[src/rtl/ifu_fetch_ctrl_pkg.sv]
// Shared types and constants for the instruction-fetch controller.
package ifu_fetch_ctrl_pkg;

  localparam int unsigned INST_WIDTH = 32;
  localparam int unsigned ADDR_WIDTH = 32;
  localparam int unsigned INST_BYTES = 4;
  localparam logic [ADDR_WIDTH-1:0] RESET_PC_DEFAULT = 32'h8000_0000;

  typedef enum logic [1:0] {
    BOOT  = 2'd0,
    RUN   = 2'd1,
    FLUSH = 2'd2
  } fetch_state_t;

  typedef struct packed {
    logic [ADDR_WIDTH-1:0] pc;
    logic [INST_WIDTH-1:0] inst;
  } fetch_entry_t;

  localparam int unsigned ENTRY_WIDTH = $bits(fetch_entry_t);

  // Sequential fetch address; wraps modulo 2^ADDR_WIDTH.
  function automatic logic [ADDR_WIDTH-1:0] next_pc(input logic [ADDR_WIDTH-1:0] pc);
    return pc + ADDR_WIDTH'(INST_BYTES);
  endfunction

endpackage

[src/rtl/ifu_fetch_ctrl_if.sv]
// Instruction-memory request/response channel between fetch (master) and IMem (slave).
interface ifu_fetch_ctrl_if;
  import ifu_fetch_ctrl_pkg::*;

  logic                  ioIMem_valid;
  logic                  ioIMem_ready;
  logic                  ioIMem_busy;
  logic [ADDR_WIDTH-1:0] ioIMem_pc;
  logic [INST_WIDTH-1:0] ioIMem_inst;

  modport master (
    output ioIMem_valid,
    output ioIMem_pc,
    input  ioIMem_ready,
    input  ioIMem_busy,
    input  ioIMem_inst
  );

  modport slave (
    input  ioIMem_valid,
    input  ioIMem_pc,
    output ioIMem_ready,
    output ioIMem_busy,
    output ioIMem_inst
  );

endinterface

[src/rtl/ifu_fetch_ctrl_fetch_fifo.sv]
// Small synchronous FIFO holding fetched {pc, inst} entries; clear drops all contents.
module fetch_fifo #(
  parameter int unsigned DEPTH = 2,
  parameter int unsigned WIDTH = 64
) (
  input  logic                         clk_i,
  input  logic                         rst_ni,
  input  logic                         clear_i,
  input  logic                         push_i,
  input  logic [WIDTH-1:0]             data_i,
  input  logic                         pop_i,
  output logic [WIDTH-1:0]             head_o,
  output logic [$clog2(DEPTH+1)-1:0]   count_o
);

  localparam int unsigned PTR_W = (DEPTH > 1) ? $clog2(DEPTH) : 1;
  localparam int unsigned CNT_W = $clog2(DEPTH + 1);

  logic [WIDTH-1:0] mem_q [DEPTH];
  logic [PTR_W-1:0] wr_ptr_q;
  logic [PTR_W-1:0] rd_ptr_q;
  logic [CNT_W-1:0] count_q;
  logic             do_push;
  logic             do_pop;

  assign do_pop  = pop_i && (count_q != '0);
  assign do_push = push_i && ((count_q != CNT_W'(DEPTH)) || do_pop);

  always_ff @(posedge clk_i or negedge rst_ni) begin
    if (!rst_ni) begin
      for (int i = 0; i < int'(DEPTH); i++) mem_q[i] <= '0;
      wr_ptr_q <= '0;
      rd_ptr_q <= '0;
      count_q  <= '0;
    end else if (clear_i) begin
      wr_ptr_q <= '0;
      rd_ptr_q <= '0;
      count_q  <= '0;
    end else begin
      if (do_push) begin
        mem_q[wr_ptr_q] <= data_i;
        wr_ptr_q        <= wr_ptr_q + PTR_W'(1);
      end
      if (do_pop) rd_ptr_q <= rd_ptr_q + PTR_W'(1);
      if (do_push != do_pop) count_q <= do_push ? count_q + CNT_W'(1) : count_q - CNT_W'(1);
    end
  end

  // The fetch credit scheme must never push into a full buffer.
  always @(posedge clk_i) begin
    if (rst_ni && !clear_i) begin
      assert (!(push_i && !do_push)) else $error("fetch_fifo: push into full buffer");
    end
  end

  assign head_o  = mem_q[rd_ptr_q];
  assign count_o = count_q;

endmodule

[src/rtl/ifu_fetch_ctrl.sv]
// Fetch controller: owns the PC, issues IMem reads under a FIFO credit limit,
// buffers returned words and handles redirect flushes.
module ifu_fetch_ctrl
  import ifu_fetch_ctrl_pkg::*;
#(
  parameter logic [ADDR_WIDTH-1:0] RESET_PC   = RESET_PC_DEFAULT,
  parameter int unsigned           FIFO_DEPTH = 2
) (
  input  logic                    clock,
  input  logic                    reset,
  ifu_fetch_ctrl_if.master        imem,
  input  logic                    redirect_valid,
  input  logic [ADDR_WIDTH-1:0]   redirect_pc,
  output logic                    out_valid,
  input  logic                    out_ready,
  output logic [ADDR_WIDTH-1:0]   out_pc,
  output logic [INST_WIDTH-1:0]   out_inst
);

  localparam int unsigned CNT_W = $clog2(FIFO_DEPTH + 1);

  fetch_state_t          state_q, state_d;
  logic [ADDR_WIDTH-1:0] pc_q, pc_d;
  logic [ADDR_WIDTH-1:0] pc_inflight_q, pc_inflight_d;
  logic                  inflight_q, inflight_d;
  logic                  discard_q, discard_d;

  logic [CNT_W-1:0]      count;
  logic [CNT_W-1:0]      occupancy;
  logic                  redirect_take;
  logic                  pop;
  logic                  push;
  logic                  req_valid;
  logic                  accept;
  fetch_entry_t          push_entry;
  fetch_entry_t          head_entry;
  logic                  unused_busy;

  assign unused_busy   = imem.ioIMem_busy;
  assign redirect_take = redirect_valid && (state_q != BOOT);
  assign pop           = out_valid && out_ready && !redirect_take;
  assign push          = inflight_q && !discard_q && !redirect_take;

  // Credit counts the slot freed by this cycle's pop, giving 1 instr/cycle at depth 2.
  assign occupancy = count - CNT_W'(pop) + CNT_W'(inflight_q);
  assign req_valid = (state_q == RUN) && !redirect_valid && (occupancy < CNT_W'(FIFO_DEPTH));
  assign accept    = req_valid && imem.ioIMem_ready;

  assign imem.ioIMem_valid = req_valid;
  assign imem.ioIMem_pc    = pc_q;

  always_comb begin
    state_d       = state_q;
    pc_d          = pc_q;
    pc_inflight_d = pc_inflight_q;
    inflight_d    = accept;
    discard_d     = 1'b0;
    case (state_q)
      BOOT:       state_d = RUN;
      RUN, FLUSH: state_d = redirect_take ? FLUSH : RUN;
      default:    state_d = BOOT;
    endcase
    if (redirect_take) begin
      pc_d      = redirect_pc;
      discard_d = inflight_d;
    end else if (accept) begin
      pc_d          = next_pc(pc_q);
      pc_inflight_d = pc_q;
    end
  end

  always_ff @(posedge clock or negedge reset) begin
    if (!reset) begin
      state_q       <= BOOT;
      pc_q          <= RESET_PC;
      pc_inflight_q <= '0;
      inflight_q    <= 1'b0;
      discard_q     <= 1'b0;
    end else begin
      state_q       <= state_d;
      pc_q          <= pc_d;
      pc_inflight_q <= pc_inflight_d;
      inflight_q    <= inflight_d;
      discard_q     <= discard_d;
    end
  end

  assign push_entry = '{pc: pc_inflight_q, inst: imem.ioIMem_inst};

  fetch_fifo #(
    .DEPTH (FIFO_DEPTH),
    .WIDTH (ENTRY_WIDTH)
  ) u_fetch_fifo (
    .clk_i   (clock),
    .rst_ni  (reset),
    .clear_i (redirect_take),
    .push_i  (push),
    .data_i  (push_entry),
    .pop_i   (pop),
    .head_o  (head_entry),
    .count_o (count)
  );

  assign out_valid = (count != '0);
  assign out_pc    = head_entry.pc;
  assign out_inst  = head_entry.inst;

endmodule

[src/flat_wrapper.sv]
// flat-port wrapper written by rule: the top's interface ports become plain ports
module ifu_fetch_ctrl_flat import ifu_fetch_ctrl_pkg::*;
#(
  parameter logic [ADDR_WIDTH-1:0] RESET_PC   = RESET_PC_DEFAULT,
  parameter int unsigned           FIFO_DEPTH = 2
)
  (clock, reset, redirect_valid, redirect_pc, out_valid, out_ready, out_pc, out_inst, imem_ioIMem_valid, imem_ioIMem_pc, imem_ioIMem_ready, imem_ioIMem_busy, imem_ioIMem_inst);
  ifu_fetch_ctrl_if imem_i ();
  input  logic clock;
  input  logic reset;
  input  logic redirect_valid;
  input  logic [ADDR_WIDTH-1:0] redirect_pc;
  output logic out_valid;
  input  logic out_ready;
  output logic [ADDR_WIDTH-1:0] out_pc;
  output logic [INST_WIDTH-1:0] out_inst;
  output wire logic [$bits(imem_i.ioIMem_valid)-1:0] imem_ioIMem_valid;
  output wire logic [$bits(imem_i.ioIMem_pc)-1:0] imem_ioIMem_pc;
  input wire logic [$bits(imem_i.ioIMem_ready)-1:0] imem_ioIMem_ready;
  input wire logic [$bits(imem_i.ioIMem_busy)-1:0] imem_ioIMem_busy;
  input wire logic [$bits(imem_i.ioIMem_inst)-1:0] imem_ioIMem_inst;
  assign imem_ioIMem_valid = imem_i.ioIMem_valid;
  assign imem_ioIMem_pc = imem_i.ioIMem_pc;
  assign imem_i.ioIMem_ready = imem_ioIMem_ready;
  assign imem_i.ioIMem_busy = imem_ioIMem_busy;
  assign imem_i.ioIMem_inst = imem_ioIMem_inst;
  ifu_fetch_ctrl #(.RESET_PC(RESET_PC), .FIFO_DEPTH(FIFO_DEPTH)) u_core (.clock(clock), .reset(reset), .imem(imem_i), .redirect_valid(redirect_valid), .redirect_pc(redirect_pc), .out_valid(out_valid), .out_ready(out_ready), .out_pc(out_pc), .out_inst(out_inst));
endmodule
[config.mk]
export PLATFORM = asap7
export DESIGN_NAME = ifu_fetch_ctrl_flat
export DESIGN_NICKNAME = d
export VERILOG_FILES = /design/src/rtl/ifu_fetch_ctrl_pkg.sv /design/src/rtl/ifu_fetch_ctrl_if.sv /design/src/rtl/ifu_fetch_ctrl_fetch_fifo.sv /design/src/rtl/ifu_fetch_ctrl.sv /design/src/flat_wrapper.sv
export SDC_FILE = /design/constraint.sdc
export NUM_CORES = 1
export LEC_CHECK = 0
export ABC_AREA = 0
export BUFFER_PORTS_ARGS = -buffer_cell BUFx4_ASAP7_75t_R
export CAP_MARGIN = 20
export CORE_MARGIN = 1
export CORE_UTILIZATION = 55
export CORNER = TC
export CTS_CLUSTER_SIZE = 8
export DETAILED_ROUTE_END_ITERATION = 10
export PLACE_DENSITY = 0.88
export SYNTH_ARGS = -nofsm -noshare
export SYNTH_HDL_FRONTEND = slang
export SYNTH_SLANG_ARGS = --single-unit
[constraint.sdc]
# times in ps, capacitances in fF
create_clock -name clock -period 490 [get_ports clock]
set_input_delay 98 -clock clock [delete_from_list [all_inputs] [get_ports clock]]
set_output_delay 98 -clock clock [all_outputs]
set_load 2 [all_outputs]
==> metrics.md, run 1 <==
| Metric | Value |
|---|---|
| Status | complete, no violations |
| Maximum buffer depth of the clock tree | 2 |
| Number of inserted diodes | 0 |
| Area used by multi-input combinational logic | 63.0 um^2 |
| Placer Congestion | 0.564 |
| Wl on M2 | 1010 um |
| Area of the core | 265 um^2 |
| Post-synthesis simple-gate area fraction | 19.5% |
| Library cells used by synthesis | 30 |
| Required time of the critical path | 392 ps |
| Die boundary width | 18.4 um |
| Unrepaired setup endpoints after global routing | no |
| Combinational family with the most area after synthesis | compound AO/OA/AOI/OAI gates |
| Total CTS buffers | 17 |
| # rows | 60 |
| Clk slew on worst S/H paths | 20 ps |
| Compound-gate portion of the synthesized area | 21.6% |
| YS warnings | 1 |
| Uppermost routed layer | M5 |
| Endpoint kind of the worst setup timing path | output port |
| DRC violation count after routing | 0 |
| Crit path max fanout | 11 |
| Number of vias per cell after detailed routing | 6.91 |
| Vertical extent of the die | 18.4 um |
| Maximum clock rate | 2110 MHz |
| Max-capacitance violation count | 0 |
| Filler instances | 1262 |
| Final std cells w/o fill | 1483 |
| Routed wire length on M4 | 367 um |
| Switching part of the total | 36.6% |
| Number of routed nets with antenna violations | 0 |
| Data arrival time at the worst-slack endpoint | 376 ps |
| Final clock skew | 7.82 ps |
| Leakage power summed over all cells | 127 nW |
| Transition time of the tightest slew-check pin | 261 ps |
| Initial detailed-routing violation count | 331 |
| Hold violation total from the final report | 0 |
| Number of synthesized register bits | 199 |
| Die Outline Area | 339 um^2 |
| Type of the worst setup path | register to output port |
| Final number of max-transition violations | 0 |
| Routed vias | 10300 |
| Relative slew margins | 18.4% |
| Kind of start point of the critical path | register |
| Layout Area Growth over Synthesis | 21.4% |
| Type of the tightest min-delay check | input pin to async pin |
| Average cell area after synthesis | 0.145 um^2 |
| Overall global routing resource usage | 10.4% |
| Cell area after synthesis | 148 um^2 |
| Share of synthesized area occupied by flip-flops and latches | 50.8% |
| Post-Synthesis Cells | 1021 |
| Most used cells in the layout excluding fill and tap cells | 199 x DFFASRHQNx1, 199 x TIEHIx1, 166 x BUFx4 |
| Cell-internal power | 1.71 mW |
| Largest voltage drop on the vdd net | 0.00792 V |
| Number of global-route vias before repair | 9210 |
| Share of the synthesized netlist area taken by xor and xnor gates | 1.19% |
| Total congestion overflow | 0 |
| Later-pin clock latency in the skew report | 89 ps |
| Number of buffers added on ports | 166 |
| CTS tree | done |
| Pre-Repair DR Iteration Count | 3 |
| Number of cells upsized or downsized after cts | 0 |
| Min cycle time layout | 474 ps |
| Cell at the root of the clock tree | BUFx4 |
| Total wire length after detailed routing | 2920 um |
| First-pass GRT wire length | 4640 um |
| Clock Sinks | 199 |
| Half-perimeter wire length of the detailed placement result | 2060 um |
| Number of primary I/O pins | 168 |
| Cell Pwr Density | 14900 nW/um^2 |
| Combinational power share | 48.8% |
| Largest net degree at the start of global routing | 91 |
| P_sw | 0.984 mW |
| Initial standard-cell utilization of the core | 56.0% |
| Detailed-routed wire length on M3 | 1450 um |
| Portion of total power attributed to sequential cells | 37.9% |
| H-tree depth reported by CTS | 4 |
| Adder-cell share of the synthesized area | 0.0884% |
| Total area of sequential cells | 75.4 um^2 |
| Setup_tns | 0 ps |
| NumNets Final | 1420 |
| Cts hold-fix bufs | 0 |
| Fraction of the cycle the final worst path needs | 96.7% |
| Share of final-layout standard cells stronger than drive strength 1 | 33.6% |
| Clock share of power | 13.4% |
| Final setup violating endpoints | 0 |
| # placed instances | 1448 |
| Average wire length per cell after detail routing | 1.97 um |
## logic make-up (layout without fill, tap and decap cells)
logic type,after synthesis,after routing
xor gates and xnor gates,11,11
DFF,199,199
buffers and inverters,181,325
adders and majority gates,1,1
AOI/OAI and AO/OA,303,303
other,1,199
and+or+nand+nor,325,325
## metrics by stage
| step | instance area [um^2] | total power, mW | worst slack, ps | hold slack, ps | util (%) |
|---|---|---|---|---|---|
| 6_report | 180 | 2.69 | 16.2 | 22.4 | 68.0 |
| 5_1_grt | 180 | 2.78 | 5.53 | 24.3 | 68.0 |
| 4_1_cts | 180 | 2.70 | 13.7 | 32.4 | 67.9 |
| 3_5_place_dp | 174 | 2.34 | 83.2 | 58.9 | 65.7 |
| 3_3_place_gp | 174 | 2.32 | 81.9 | 58.4 | 65.7 |
| 2_1_floorplan | 157 | 1.92 | 116 | 56.8 | - |
## timing repair
item | in CTS | in global routing
endpoints found under the hold margin | 0 | 0
setup buffers | 0 | 3
endpoints found under the setup margin | 0 | 1
## worst paths after layout
kind,endpoint,depth (start not counted),from,slack (ps)
max,imem_ioIMem_valid,6,u_core.state_q[0],16
min,u_core.pc_inflight_q[6],1,reset,22
max reg2reg,u_core.imem.ioIMem_pc[31],7,u_core.state_q[0],90
min reg2reg,u_core.u_fetch_fifo.mem_q[121],1,u_core.u_fetch_fifo.mem_q[121],58
max in group asynchronous,u_core.u_fetch_fifo.mem_q[57],2,reset,294
min in group clock,u_core.imem.ioIMem_pc[15],3,redirect_pc[15],33
## routing by layer
metal / global-route usage (%) / up-vias
M2: 25.2 / 5614
M6: 0 / 0
M7: 0 / -
M4: 2.94 / 119
M3: 20.6 / 722
M5: 2.63 / 0
M1: - / 3799
## final cells by class
type                            instances  share of cell area, %
Clock inverter                         15                   1.38
Timing Repair Buffer                  182                   10.5
Tap cell                              120                   1.94
Tie cell                              199                   4.83
Inverter                              111                   2.69
Clock buffer                           17                   1.87
Multi-Input combinational cell        640                   34.9
Sequential cell                       199                   41.9
## cell usage after synthesis (all sizes together)
cell       number  area, um^2
OR2             5       0.437
AO21           86        7.52
AO22            2       0.262
NAND2         136        11.9
AO32            4       0.467
MAJ             1       0.131
OA21          137        14.0
AOI211          4       0.700
OAI22           2       0.292
AO221           2       0.292
AND2           73        6.39
OR4            18        1.84
XNOR2           9        1.44
OA31            1       0.219
INV           111        4.86
AOI21          39        4.55
OR3            22        1.92
TIEHI           1      0.0437
AND3           23        2.01
OAI21          10        1.17
AND4            1       0.102
OR5             8       0.933
NOR2           39        3.41
DFFASRHQN     199        75.4
AO31            6        1.40
AOI22           1       0.146
OA22            2       0.292
OA211           7       0.816
XOR2            2       0.321
BUF            70        5.10
## power by group through the flow
stage | Combinational [mW] | Clock (mW) | Sequential (mW)
global placement | 1.30 | 0 | 1.02
CTS | 1.32 | 0.362 | 1.02
global route | 1.37 | 0.376 | 1.03
detailed placement | 1.31 | 0 | 1.03
finish | 1.31 | 0.360 | 1.02
floorplan | 0.927 | 0 | 0.995
## sequential cells by signal, indices dropped and copies added, names as in the netlist
name	cells
u_core.u_fetch_fifo.mem_q	128
u_core.pc_inflight_q	32
u_core.state_q	2
u_core.inflight_q	1
u_core.u_fetch_fifo.count_o	2
u_core.imem.ioIMem_pc	32
u_core.u_fetch_fifo.wr_ptr_q	1
u_core.u_fetch_fifo.rd_ptr_q	1
## worst max-delay path: stages, from the launching register on
cell and delay (ps):
DFFASRHQNx1 89, NAND2x1 38, AND2x2 30, OA22x2 41
AND2x2 39, NOR2x1 17, BUFx4 30
(Power assumes the default switching activity.)
==> run 2: changes to the inputs <==
--- a/config.mk
+++ b/config.mk
@@ -11,3 +11,3 @@
 export CORE_MARGIN = 1
-export CORE_UTILIZATION = 55
+export CORE_UTILIZATION = 53
 export CORNER = TC
==> constraint.sdc (replaced) <==
# times in ps, capacitances in fF
create_clock -name clock -period 405 [get_ports clock]
set_input_delay 20.25 -clock clock [delete_from_list [all_inputs] [get_ports clock]]
set_output_delay 20.25 -clock clock [all_outputs]
set_load 2 [all_outputs]
==> metrics.md, run 2 (synthesized netlist as in run 1, its figures left out) <==
| Metric | Value |
|---|---|
| Maximum clock rate | 2570 MHz |
| Half-perimeter wire length of the detailed placement result | 2150 um |
| Minimum hold slack | 1.55 ps |
| # rows | 61 |
| Number of buffers added on ports | 166 |
| Most used cell, CP | AND2x2 |
| Number of routed nets with antenna violations | 0 |
| Leakage power summed over all cells | 143 nW |
| Worst setup path endpoint | imem_ioIMem_valid |
| Transition time of the tightest slew-check pin | 233 ps |
| Most used cells in the layout excluding fill and tap cells | 199 x DFFASRHQNx1, 199 x TIEHIx1, 195 x BUFx2 |
| R2R Path Start | u_core.imem.ioIMem_pc[2] |
| Initial standard-cell utilization of the core | 54.0% |
| Final number of max-transition violations | 0 |
| GR Util M4 | 2.95% |
| Reg with most FFs | u_core.u_fetch_fifo.mem_q |
| Reg-to-reg slack, setup | 30 ps |
| Required time of the critical path | 385 ps |
| Area of the core | 275 um^2 |
| Status | complete, no violations |
| H-tree depth reported by CTS | 4 |
| Final Core Density | 71.0% |
| Initial detailed-routing violation count | 294 |
| Average wire length per cell after detail routing | 2.00 um |
| Endpoint kind of the worst setup timing path | output port |
| GRT M3 Usage | 25.3% |
| Total wire length after detailed routing | 3380 um |
| Critical path's largest stage delay | 77 ps |
| Cell Pwr Density | 17400 nW/um^2 |
| Total congestion overflow | 0 |
| Overall global routing resource usage | 11.8% |
| Vertical extent of the die | 18.7 um |
| Cell-internal power | 2.17 mW |
| Cells traversed along the worst timing path | NAND2x1 -> AND2x2 -> OA22x2 -> BUFx3 -> AND2x2 -> NOR2x1 -> BUFx4 |
| Unrepaired setup endpoints after global routing | no |
| Area used by multi-input combinational logic | 63.0 um^2 |
| Hold violation total from the final report | 0 |
| Portion of total power attributed to sequential cells | 36.5% |
| Share of final-layout standard cells stronger than drive strength 1 | 42.4% |
| Clock share of power | 12.8% |
| Type of the worst setup path | register to output port |
| Number of vias per cell after detailed routing | 6.79 |
| Cell at the root of the clock tree | BUFx4 |
| CTS tree | done |
| First-pass GRT wire length | 5340 um |
| Routed vias | 11500 |
| Clock Sinks | 199 |
| Final clock skew | 7.40 ps |
| Combinational power share | 50.7% |
| Placer Congestion | 0.550 |
| Total CTS buffers | 17 |
| Total area of sequential cells | 75.4 um^2 |
| Setup_tns | 0 ps |
| Die boundary width | 18.7 um |
| Filler instances | 1163 |
| Type of the tightest min-delay check | input pin to async pin |
| Clk slew on worst S/H paths | 22 ps |
| Critical path's slowest cell | DFFASRHQNx1 |
| NumNets Final | 1627 |
| Min cycle time layout | 389 ps |
| Number of inserted diodes | 0 |
| Number of global-route vias before repair | 10700 |
| Crit path max fanout | 10 |
| Max-capacitance violation count | 0 |
| Cells on worst reg2reg path | 6 |
| Fraction of the cycle the final worst path needs | 96.1% |
| Crit. Startpoint | u_core.state_q[0] |
| Layer carrying the most global-route usage | M2 |
| P_sw | 1.23 mW |
| DRC violation count after routing | 0 |
| Maximum buffer depth of the clock tree | 2 |
| Die Outline Area | 351 um^2 |
| Layout Area Growth over Synthesis | 31.5% |
| Largest net degree at the start of global routing | 97 |
| Relative slew margins | 27.3% |
| M2 routing resource usage after global routing | 27.0% |
| Switching part of the total | 36.1% |
| Crit Reg-Reg Endpoint | u_core.imem.ioIMem_pc[20] |
| Pre-Repair DR Iteration Count | 4 |
| Final setup violating endpoints | 0 |
| Number of primary I/O pins | 168 |
| Number of flip-flops under the largest register name | 128 |
| Later-pin clock latency in the skew report | 88 ps |
| Largest voltage drop on the vdd net | 0.0137 V |
| Kind of start point of the critical path | register |
| Data arrival time at the worst-slack endpoint | 369 ps |
-- run 2: cell types whose count changed in the layout (fill, tap and decap cells not counted) --
| cell | delta |
|---|---|
| BUFx2 | +195 |
| BUFx10 | +2 |
| INVx6 | -2 |
| CKINVDCx5p33 | -3 |
| BUFx6f | +1 |
| BUFx8 | +1 |
| INVx3 | +1 |
| INVx5 | +4 |
| INVx8 | -2 |
| INVx4 | -2 |
| BUFx3 | +12 |
-- run 2: area by class of cell --
type	instances	share of cell area, %
tap	122	1.82
inverter	111	2.49
multi-input combinational	640	32.3
clock buffer	21	2.01
sequential	199	38.7
timing repair buffer	389	17.6
tie	199	4.46
clock inverter	11	0.673
-- run 2: how the worst min path moves through the flow --
stage,from,endpoint,slack (ps),cells after the start
final,reset,u_core.imem.ioIMem_pc[31],2,5
after global routing,reset,u_core.imem.ioIMem_pc[31],0.8,5
after CTS,redirect_pc[2],u_core.imem.ioIMem_pc[2],0.1,4
after detailed placement,reset,u_core.u_fetch_fifo.mem_q[14],48,1
after global placement,reset,u_core.u_fetch_fifo.mem_q[14],49,1
after floorplan,reset,u_core.imem.ioIMem_pc[31],-6,0
-- run 2: repair_timing --
item                       CTS  global route
setup endpoints to repair    0             1
hold buffers               192             2
hold endpoints to repair   183             2
setup buffers                0             3
-- run 2: stage by stage --
stage | cells | worst slack, ps | instance area (um^2) | power, mW
final | 1692 | 15.6 | 195 | 3.40
after global routing | 1692 | 1.84 | 195 | 3.50
after CTS | 1687 | 7.42 | 195 | 3.37
after detailed placement | 1463 | 40.9 | 175 | 2.85
after global placement | 1463 | 44.1 | 175 | 2.82
after floorplan | 1219 | 53.9 | 157 | 2.33
-- run 2: critical path: cells and delay by family (launching register included) --
family / cells / cell delay (ps)
simple gates: 4 / 116
flops: 1 / 77
buf+inv: 2 / 59
compound gates: 1 / 24
-- run 2: power groups by stage --
stage / clock, mW / sequential, mW / combinational, mW
global route: 0.453 / 1.26 / 1.79
CTS: 0.436 / 1.24 / 1.70
global placement: 0 / 1.24 / 1.58
detailed placement: 0 / 1.25 / 1.60
finish: 0.435 / 1.24 / 1.72
floorplan: 0 / 1.20 / 1.12
-- run 2: layer usage --
metal / wire length [um] / vias up
M7: 0 / -
M6: 0 / 0
M5: 108 / 0
M4: 422 / 129
M3: 1760 / 909
M2: 1090 / 6232
M1: - / 4213
==> run 3: changes to the inputs <==
--- a/config.mk
+++ b/config.mk
@@ -8,3 +8,3 @@
 export ABC_AREA = 0
-export BUFFER_PORTS_ARGS = -buffer_cell BUFx4_ASAP7_75t_R
+export BUFFER_PORTS_ARGS = -buffer_cell BUFx2_ASAP7_75t_R
 export CAP_MARGIN = 20
--- a/constraint.sdc
+++ b/constraint.sdc
@@ -4,2 +4,2 @@
 set_output_delay 20.25 -clock clock [all_outputs]
-set_load 2 [all_outputs]
+set_load 1 [all_outputs]
==> metrics.md, run 3 (synthesized netlist as in run 1, its figures left out) <==
| Metric | Value |
|---|---|
| Relative slew margins | 36.4% |
| Reg-to-reg slack, setup | 15 ps |
| Number of inserted diodes | 0 |
| CTS tree | done |
| Reg with most FFs | u_core.u_fetch_fifo.mem_q |
| Number of vias per cell after detailed routing | 6.73 |
| Clk slew on worst S/H paths | 20 ps |
| Number of global-route vias before repair | 10700 |
| First-pass GRT wire length | 5300 um |
| Routed wire length on M4 | 470 um |
| Average wire length per cell after detail routing | 1.98 um |
| Maximum buffer depth of the clock tree | 2 |
| Overall global routing resource usage | 11.8% |
| Total wire length after detailed routing | 3360 um |
| Final setup violating endpoints | 0 |
| Kind of start point of the critical path | register |
| Cell Pwr Density | 16700 nW/um^2 |
| Critical path's largest stage delay | 75 ps |
| Most common cell after layout, fill and taps aside | BUFx2 |
| Number of flip-flops under the largest register name | 128 |
| Leakage power summed over all cells | 134 nW |
| Detailed-routed wire length on M3 | 1740 um |
| Worst setup margin | 14.9 ps |
| Routed vias | 11400 |
| Area of the core | 275 um^2 |
| Total CTS buffers | 17 |
| Die Outline Area | 351 um^2 |
| Status | complete, no violations |
| Type of the worst setup path | register to register |
| Total congestion overflow | 0 |
| Largest voltage drop on the vdd net | 0.0112 V |
| Crit path max fanout | 7 |
| Min cycle time layout | 390 ps |
| DRC violation count after routing | 0 |
| Fraction of the cycle the final worst path needs | 96.3% |
| Required time of the critical path | 483 ps |
| NumNets Final | 1633 |
| Die boundary width | 18.7 um |
| Hold violation total from the final report | 0 |
| Critical path's slowest cell | DFFASRHQNx1 |
| Final number of max-transition violations | 0 |
| Post-place setup slack | 42.6 ps |
| Initial detailed-routing violation count | 289 |
| Vertical extent of the die | 18.7 um |
| Final Core Density | 69.4% |
| Initial standard-cell utilization of the core | 54.0% |
| Cells traversed along the worst timing path | OR4x1 -> OR4x1 -> OR4x1 -> OR5x1 -> OR3x1 -> OA211x2 -> BUFx2 |
| Layout Area Growth over Synthesis | 28.4% |
| Most used cell, CP | OR4x1 |
| Maximum clock rate | 2560 MHz |
| H-tree depth reported by CTS | 4 |
| Later-pin clock latency in the skew report | 88 ps |
| Wl on M2 | 1050 um |
| Endpoint kind of the worst setup timing path | register |
| Type of the tightest min-delay check | input pin to register |
| Cell at the root of the clock tree | BUFx4 |
| Worst path bufs/invs | 1 |
| Number of buffers added on ports | 166 |
| Minimum hold slack | 4.18 ps |
| Clock Sinks | 199 |
| Placer Congestion | 0.555 |
| Unrepaired setup endpoints after global routing | no |
| Number of primary I/O pins | 168 |
| Data arrival time at the worst-slack endpoint | 468 ps |
| Max-capacitance violation count | 0 |
| Number of routed nets with antenna violations | 0 |
| Most used cells in the layout excluding fill and tap cells | 372 x BUFx2, 199 x DFFASRHQNx1, 199 x TIEHIx1 |
| Final clock skew | 8.17 ps |
| Transition time of the tightest slew-check pin | 204 ps |
| # rows | 61 |
| Setup_tns | 0 ps |
| Largest net degree at the start of global routing | 85 |
| Pre-Repair DR Iteration Count | 4 |
| Half-perimeter wire length of the detailed placement result | 2060 um |
| Share of final-layout standard cells stronger than drive strength 1 | 42.6% |
| CP delay by family, top | simple AND/OR/NAND/NOR gates |
[run 3: cell count changes in the layout (fill, tap and decap cells not counted), moves of 3 or more]
cell   delta
BUFx2   +177
BUFx3     -6
BUFx4   -165
BUFx8     +3
INVx5     -4
[run 3: per-layer routing]
layer | up-vias | GRT usage [%] | share of wire (%)
M6 | 0 | 0 | 0
M5 | 2 | 2.69 | 3.0
M2 | 6109 | 26.8 | 31
M7 | - | 0 | 0
M1 | 4225 | - | -
M4 | 128 | 3.52 | 14
M3 | 972 | 25.0 | 52
[run 3: worst min-delay path: cells and delay by family]
kind / cells / cell delay [ps]
compound gates: 2 / 46
buf+inv: 3 / 41
[run 3: worst paths after layout]
check / startpoint / depth (start not counted) / endpoint
max in group asynchronous: reset / 6 / u_core.imem.ioIMem_pc[18]
setup reg to reg: u_core.imem.ioIMem_pc[5] / 7 / u_core.imem.ioIMem_pc[20]
hold / removal: redirect_pc[31] / 5 / u_core.imem.ioIMem_pc[31]
hold reg to reg: u_core.u_fetch_fifo.mem_q[106] / 1 / u_core.u_fetch_fifo.mem_q[106]
min in group asynchronous: reset / 6 / u_core.imem.ioIMem_pc[31]
setup / recovery: u_core.imem.ioIMem_pc[5] / 7 / u_core.imem.ioIMem_pc[20]
[run 3: final cells by class]
class                           count  area [um^2]
Clock buffer                       24         4.58
Clock inverter                      8        0.714
Fill cell                        1220         84.2
Inverter                          111         4.86
Multi-Input combinational cell    640         63.0
Sequential cell                   199         75.4
Tap cell                          122         3.56
Tie cell                          199         8.70
Timing Repair Buffer              395         29.8
[run 3: power breakdown]
part	switching, mW	internal, mW	leakage, nW
clock network	0.209	0.240	7.58
registers	0.242	0.991	35.0
logic	0.680	0.830	91.2
total	1.13	2.06	134
[run 3: stage by stage]
step / instances / instance area [um^2] / power [mW]
2_1_floorplan: 1219 / 157 / 2.24
3_3_place_gp: 1457 / 170 / 2.60
3_5_place_dp: 1457 / 170 / 2.62
4_1_cts: 1694 / 190 / 3.17
5_1_grt: 1698 / 191 / 3.30
6_report: 1698 / 191 / 3.19
[run 3: repair_timing]
| item | in CTS | in global routing |
|---|---|---|
| setup buffers | 0 | 2 |
| hold buffers | 205 | 2 |
| hold endpoints to repair | 176 | 2 |
| setup endpoints to repair | 0 | 1 |
